### src/rtl/inst_issue_buffer.sv
// In-order 3-wide issue queue between fetch and decode. It presents the three oldest
// entries every cycle and retires only the slots that decode consumed (the unconsumed youngest slots are rolled back).
module inst_issue_buffer #(
  parameter int DEPTH = 8,
  parameter int XLEN  = 32
) (
  input  logic                         clock,
  input  logic                         reset,
  input  logic [2:0]                   if_valid,
  input  logic [2:0][31:0]             if_inst,
  input  logic [2:0][XLEN-1:0]         if_pc,
  output logic                         if_ready,
  input  logic [1:0]                   rollback,
  input  logic                         stall,
  input  logic                         squash,
  output logic [2:0]                   id_valid,
  output logic [2:0][31:0]             id_inst,
  output logic [2:0][XLEN-1:0]         id_pc,
  output logic [$clog2(DEPTH+1)-1:0]   count
);

  localparam int AW = $clog2(DEPTH);
  localparam int CW = $clog2(DEPTH+1);
  localparam logic [31:0] NOP = 32'h0000_0013;

  logic [AW-1:0]   head, tail;
  logic [CW-1:0]   occ;
  logic [31:0]     mem_inst [DEPTH];
  logic [XLEN-1:0] mem_pc   [DEPTH];

  logic [1:0]      nvalid, consume, nfetch;
  logic [1:0]      lane_off [3];
  logic [AW-1:0]   slot_idx [3];
  logic            accept;

  // Handshake: if_ready depends only on registered occupancy. A fetch transfers on a
  // rising edge when if_ready=1 and squash=0; otherwise it is dropped and IF must hold it.
  assign if_ready = (occ <= CW'(DEPTH - 3));
  assign accept   = if_ready & ~squash;
  assign count    = occ;

  always_comb begin
    nvalid = (occ >= CW'(3)) ? 2'd3 : occ[1:0];
    consume = 2'd0;
    if (!stall && (nvalid > rollback)) consume = nvalid - rollback;
    nfetch = {1'b0, if_valid[0]} + {1'b0, if_valid[1]} + {1'b0, if_valid[2]};
    // Valid lanes are packed into consecutive entries starting at tail.
    lane_off[0] = 2'd0;
    lane_off[1] = {1'b0, if_valid[0]};
    lane_off[2] = {1'b0, if_valid[0]} + {1'b0, if_valid[1]};
  end

  always_comb begin
    for (int i = 0; i < 3; i++) begin
      slot_idx[i] = head + AW'(i);
      id_valid[i] = (occ > CW'(i));
      id_inst[i]  = id_valid[i] ? mem_inst[slot_idx[i]] : NOP;
      id_pc[i]    = id_valid[i] ? mem_pc[slot_idx[i]] : '0;
    end
  end

  always_ff @(posedge clock or posedge reset) begin
    if (reset) begin
      head <= '0;
      tail <= '0;
      occ  <= '0;
    end else if (squash) begin
      head <= '0;
      tail <= '0;
      occ  <= '0;
    end else begin
      head <= head + AW'(consume);
      tail <= tail + (accept ? AW'(nfetch) : AW'(0));
      occ  <= occ + (accept ? CW'(nfetch) : CW'(0)) - CW'(consume);
    end
  end

  // Storage holds no reset value; entries become visible only through occ.
  always_ff @(posedge clock) begin
    if (accept) begin
      for (int l = 0; l < 3; l++) begin
        if (if_valid[l]) begin
          mem_inst[tail + AW'(lane_off[l])] <= if_inst[l];
          mem_pc[tail + AW'(lane_off[l])]   <= if_pc[l];
        end
      end
    end
  end

`ifndef SYNTHESIS
  always_ff @(posedge clock) begin
    if (!reset) begin
      assert (occ <= CW'(DEPTH));
      assert (CW'(consume) <= occ);
    end
  end
`endif

endmodule

### config.mk
export PLATFORM = ihp-sg13g2
export DESIGN_NAME = inst_issue_buffer
export DESIGN_NICKNAME = d
export VERILOG_FILES = /design/src/rtl/inst_issue_buffer.sv
export SDC_FILE = /design/constraint.sdc
export NUM_CORES = 2
export LEC_CHECK = 0
export BUFFER_PORTS_ARGS = -buffer_cell sg13g2_buf_2
export CAP_MARGIN = 5
export CELL_PAD_IN_SITES_DETAIL_PLACEMENT = 1
export CELL_PAD_IN_SITES_GLOBAL_PLACEMENT = 1
export CORE_MARGIN = 25
export CORE_UTILIZATION = 44
export DETAILED_ROUTE_END_ITERATION = 10
export GPL_TIMING_DRIVEN = 0
export PLACE_DENSITY = 0.76
export SYNTH_ARGS = -nofsm -noshare
export SYNTH_HDL_FRONTEND = slang
export SYNTH_SLANG_ARGS = --single-unit
### constraint.sdc
create_clock -name clock -period 4.2 [get_ports clock]
set_clock_uncertainty 0.05 [all_clocks]
set_input_delay 0.42 -clock clock [delete_from_list [all_inputs] [get_ports clock]]
set_output_delay 0.42 -clock clock [all_outputs]
set_load 0.02 [all_outputs]
* Word level (Yosys, flattened, before mapping)
Memory sizes are Yosys's and may differ from the RTL's. Index checks and enable logic that the tools add are counted.
Storage, ports and cells: flip-flop bits (word level) 10, bits in writable memories 512, input bits 201, output and inout port bits 200, logic and storage cells 48, memories 2
Memories:
- mem_inst | words 8, bits a word 32, rd ports 3, clocked after memory_dff 0, write ports 3, line 28 | logic [31:0] mem_inst [DEPTH];
- mem_pc | words 8, bits a word 32, rd ports 3, clocked after memory_dff 0, write ports 3, line 29 | logic [XLEN-1:0] mem_pc [DEPTH];
Cells by class: add/sub/neg operators 11, order comparisons 6, muxes and demuxes 22, bitwise gates (word level) 2, reductions and logical operators 2
Operators with widths (number):
- $mux 32 | 6
- $add 3x2->3 | 3
- $mux 1 | 9
- $gt 4x1->1 const B | 2
- $mux 2 | 4
- $mux 3 | 2
- $add 4x2->4 | 1
- $ge 4x2->1 const B | 1
- $gt 4x2->1 const B | 1
- $le 4x3->1 const B | 1
- $mux 4 | 1
- $sub 4x2->4 | 1
- $add 3x1->3 | 1
- $add 3x1->3 const B | 1
- $add 3x2->3 const B | 1
- $add 1x1->2 | 1
- $add 2x1->2 | 1
- $gt 2x2->1 | 1
- $sub 2x2->2 | 1
- $and 1x1->1 | 1
- $logic_and 1x1->1 | 1
- $logic_not 1->1 | 1
- $not 1->1 | 1

* Longest topological paths before layout
depth in word-level cells 7, depth in mapped cells 13, depth with buffers taken out 8

* Worst setup path after synthesis
Ideal clock, no wire load.
kind input to register, start point input if_valid[1], end point memory mem_pc[6][27], library setup time 0.122 ns, arrival time 1.546 ns, path slack 2.482 ns, stages on the path 11, path buffers 5, cells stage by stage buf_8 > xor2_1 > a21oi_2 > o21ai_1 > and3_1 > buf_8 > or2_2 > buf_8 > buf_16 > buf_16 > mux2_1
RTL lines:
- start, declared | line 9 | input logic [2:0] if_valid,
- end, declared | line 29

==> flow_metrics.tcl <==
set metrics [dict create \
    critPathSlowestCell "buf_1" \
    start_util_pct 44.5 \
    area_growth_syn_to_layout_pct 15.9 \
    drv_fanout 1 \
    synth_area_leaders "dfrbpq_1 32%, mux2_1 26%, mux4_1 13%, a21oi_1 5.7%, nand2_1 3.7%" \
    avgRoutedWirePerCell_um 57.6 \
    power_density_nw_per_um2 312 \
    cts_resized 0 \
    leakagePower_nw 5510 \
    ys_ff_latch 522 \
    postCtsSetupRepairBufs 0 \
    grt.total_usage_pct 17.5 \
    gp_congestion 0.537 \
    critPathCaptureType "output port" \
    synth.top_cell.area_share_pct 32.4 \
    vdd.ir_drop.worst_uv 11200 \
    clk_latency_ps 350 \
    multiInputGateArea_um2 45800 \
    synth_cells 4281 \
    required_ps 3730 \
    coreArea_um2 177000 \
    path_max_fanout 8 \
    die_x_um 474 \
    die-area_um2 224000 \
    postSynthAreaPerCell_um2 18.5 \
    ctsHoldBuffers 0 \
    finalSetupViolations 0 \
    hold_viol_final 0 \
    cts-root-buf "buf_16" \
    nWellTaps 0 \
    ys.warnings.count 1 \
    critPathLaunchType "register" \
    htreeDepth 4 \
    drv_cap 0 \
    path_cells "buf_1, buf_2, buf_1, buf_2, buf_1, buf_2, buf_1, buf_2, buf_1, nand2_1, a21oi_1, buf_2" \
    grt_pass1_wl_um 412000 \
    synth_top_cell_by_area "dfrbpq_1" \
    cts_buffers 83 \
    worstSetupPathType "reg2out" \
    cts_tree "built" \
    seq_area_frac_synth_pct 32.4 \
    drt-initial-drc-count 4157 \
    timing.final.crit_share_pct 89.0 \
    die_h_um 474 \
    cp_num_buf_inv 10 \
    cp.arrival_ps 3270 \
    ant_nets 0 \
    synth_area_um2 79000 \
    busiest_layer "Metal2" \
    worst_slew_pin_slew_ps 823 \
    slew_headroom_pct 67.2 \
    rows 111 \
    gr-usage-metal4_pct 1.83 \
    vias 40800 \
    pin_count 401 \
    setup_tns_ps 0 \
    clock_sinks 522 \
    overflow 0 \
    drc_errors 0 \
    first_global_vias 39000 \
    final_nets 5635 \
    gr-usage-metal2_pct 38.4 \
    status "finished, violations left" \
    place_area_um2 87100 \
    dp_hpwl_um 248000 \
    wl_um 314000 \
    max_freq_ghz 0.268 \
    violations "fanout limit" \
    seqCellArea_um2 25600 \
    grt_max_degree 17 \
    fillers 11500 \
    drv_slew 0 \
    drive_above_1_share_pct 11.2 \
    portBuffers 204 \
    rsz0062_at_grt "false" \
    drt-vias-per-instance 7.49 \
    design_area_um2 91600 \
    clock_path_buffers 3 \
    metal3_usage_pct 29.7 \
    synthDistinctLibCells 39 \
    drtPass1Iterations 5 \
    final.min_clock_period_ps 3740 \
    cts.clk_slew.worst_paths_ps 30 \
    critPathTopFamily "buffers and inverters" \
    cpPeakStageDelay_ps 420 \
    min_path_type "reg2reg" \
    antenna_found_initial 3 \
]
==> stage by stage <==
| stage | power [mW] | util (%) | hold slack, ps | setup slack, ps | instances |
|---|---|---|---|---|---|
| 2_1_floorplan | 18.2 | - | 257 | 2480 | 4792 |
| 3_3_place_gp | 22.2 | 47.7 | 268 | 1590 | 4996 |
| 3_5_place_dp | 23.0 | 49.1 | 272 | 884 | 5349 |
| 4_1_cts | 28.2 | 51.6 | 281 | 415 | 5447 |
| 5_1_grt | 29.3 | 51.6 | 288 | 335 | 5448 |
| 6_report | 28.5 | 51.6 | 279 | 464 | 5450 |
==> registers in the layout, summed over array words and instances, names as in the netlist <==
name      cells
mem_pc      256
mem_inst    256
head          3
count         4
tail          3
==> synthesized netlist by cell type (all sizes together) <==
library cell / number
dfrbpq: 522
nand3b: 2
or3: 2
nor2: 104
xor2: 4
and3: 2
nor3: 9
nand4: 2
nand3: 13
tiehi: 1
mux2: 1133
nand2: 401
a22oi: 56
and2: 31
mux4: 265
nand2b: 81
a21oi: 500
a221oi: 4
xnor2: 15
nor2b: 274
or2: 10
inv: 12
o21ai: 220
buf: 611
a21o: 5
nor4: 2
==> path summary, 6_finish.rpt <==
path	slack [ps]	to	depth (start not counted)	from
worst max-delay path	460	id_inst[77]	12	head[2]$_DFF_PP0_
worst min-delay path	280	mem_inst[3][8]$_DFFE_PP_	1	mem_inst[3][8]$_DFFE_PP_
worst max register to register	1070	mem_pc[7][14]$_DFFE_PP_	15	tail[1]$_DFF_PP0_
worst min register to register	280	mem_inst[3][8]$_DFFE_PP_	1	mem_inst[3][8]$_DFFE_PP_
max in group asynchronous	3260	count[0]$_DFF_PP0_	3	reset
min in group asynchronous	410	head[2]$_DFF_PP0_	2	reset
==> area by class of cell <==
cell class	count	share of cell area [%]
buffer	611	8.21
clock buffer	98	4.85
multi-input combinational	3135	50.1
inverter	12	0.0753
sequential	522	27.9
timing repair buffer	557	4.82
tie	512	4.06
antenna	3	0.0178
==> power breakdown <==
| group | internal [mW] | switching (mW) | total, mW |
|---|---|---|---|
| Combinational | 5.81 | 6.51 | 12.3 |
| Clock | 3.39 | 1.84 | 5.23 |
| Sequential | 9.66 | 1.32 | 11.0 |
| Total | 18.9 | 9.67 | 28.5 |
==> per-layer routing <==
layer   wire (µm)  share of wire [%]
Metal2     135000                 43
Metal3     146000                 47
Metal4      27100                8.6
Metal5       5920                1.9
==> cells by family after synthesis <==
family	share of synthesized area, %
buffers and inverters	9.60
flip-flops	32.4
other	0.00919
multiplexers	38.8
AO/OA/AOI/OAI	9.22
AND/OR/NAND/NOR	9.65
XOR/XNOR	0.349
==> cell usage in the layout, fill, tap and decap left out, types with 96 or more instances in the layout <==
master	count
mux2_1	1133
buf_1	673
dfrbpq_1	522
tiehi	512
a21oi_1	496
nand2_1	400
buf_2	299
nor2b_1	273
mux4_1	265
o21ai_1	220
buf_16	118
nor2_1	103
buf_8	96
Note: power is estimated with default switching activity, not from simulation.
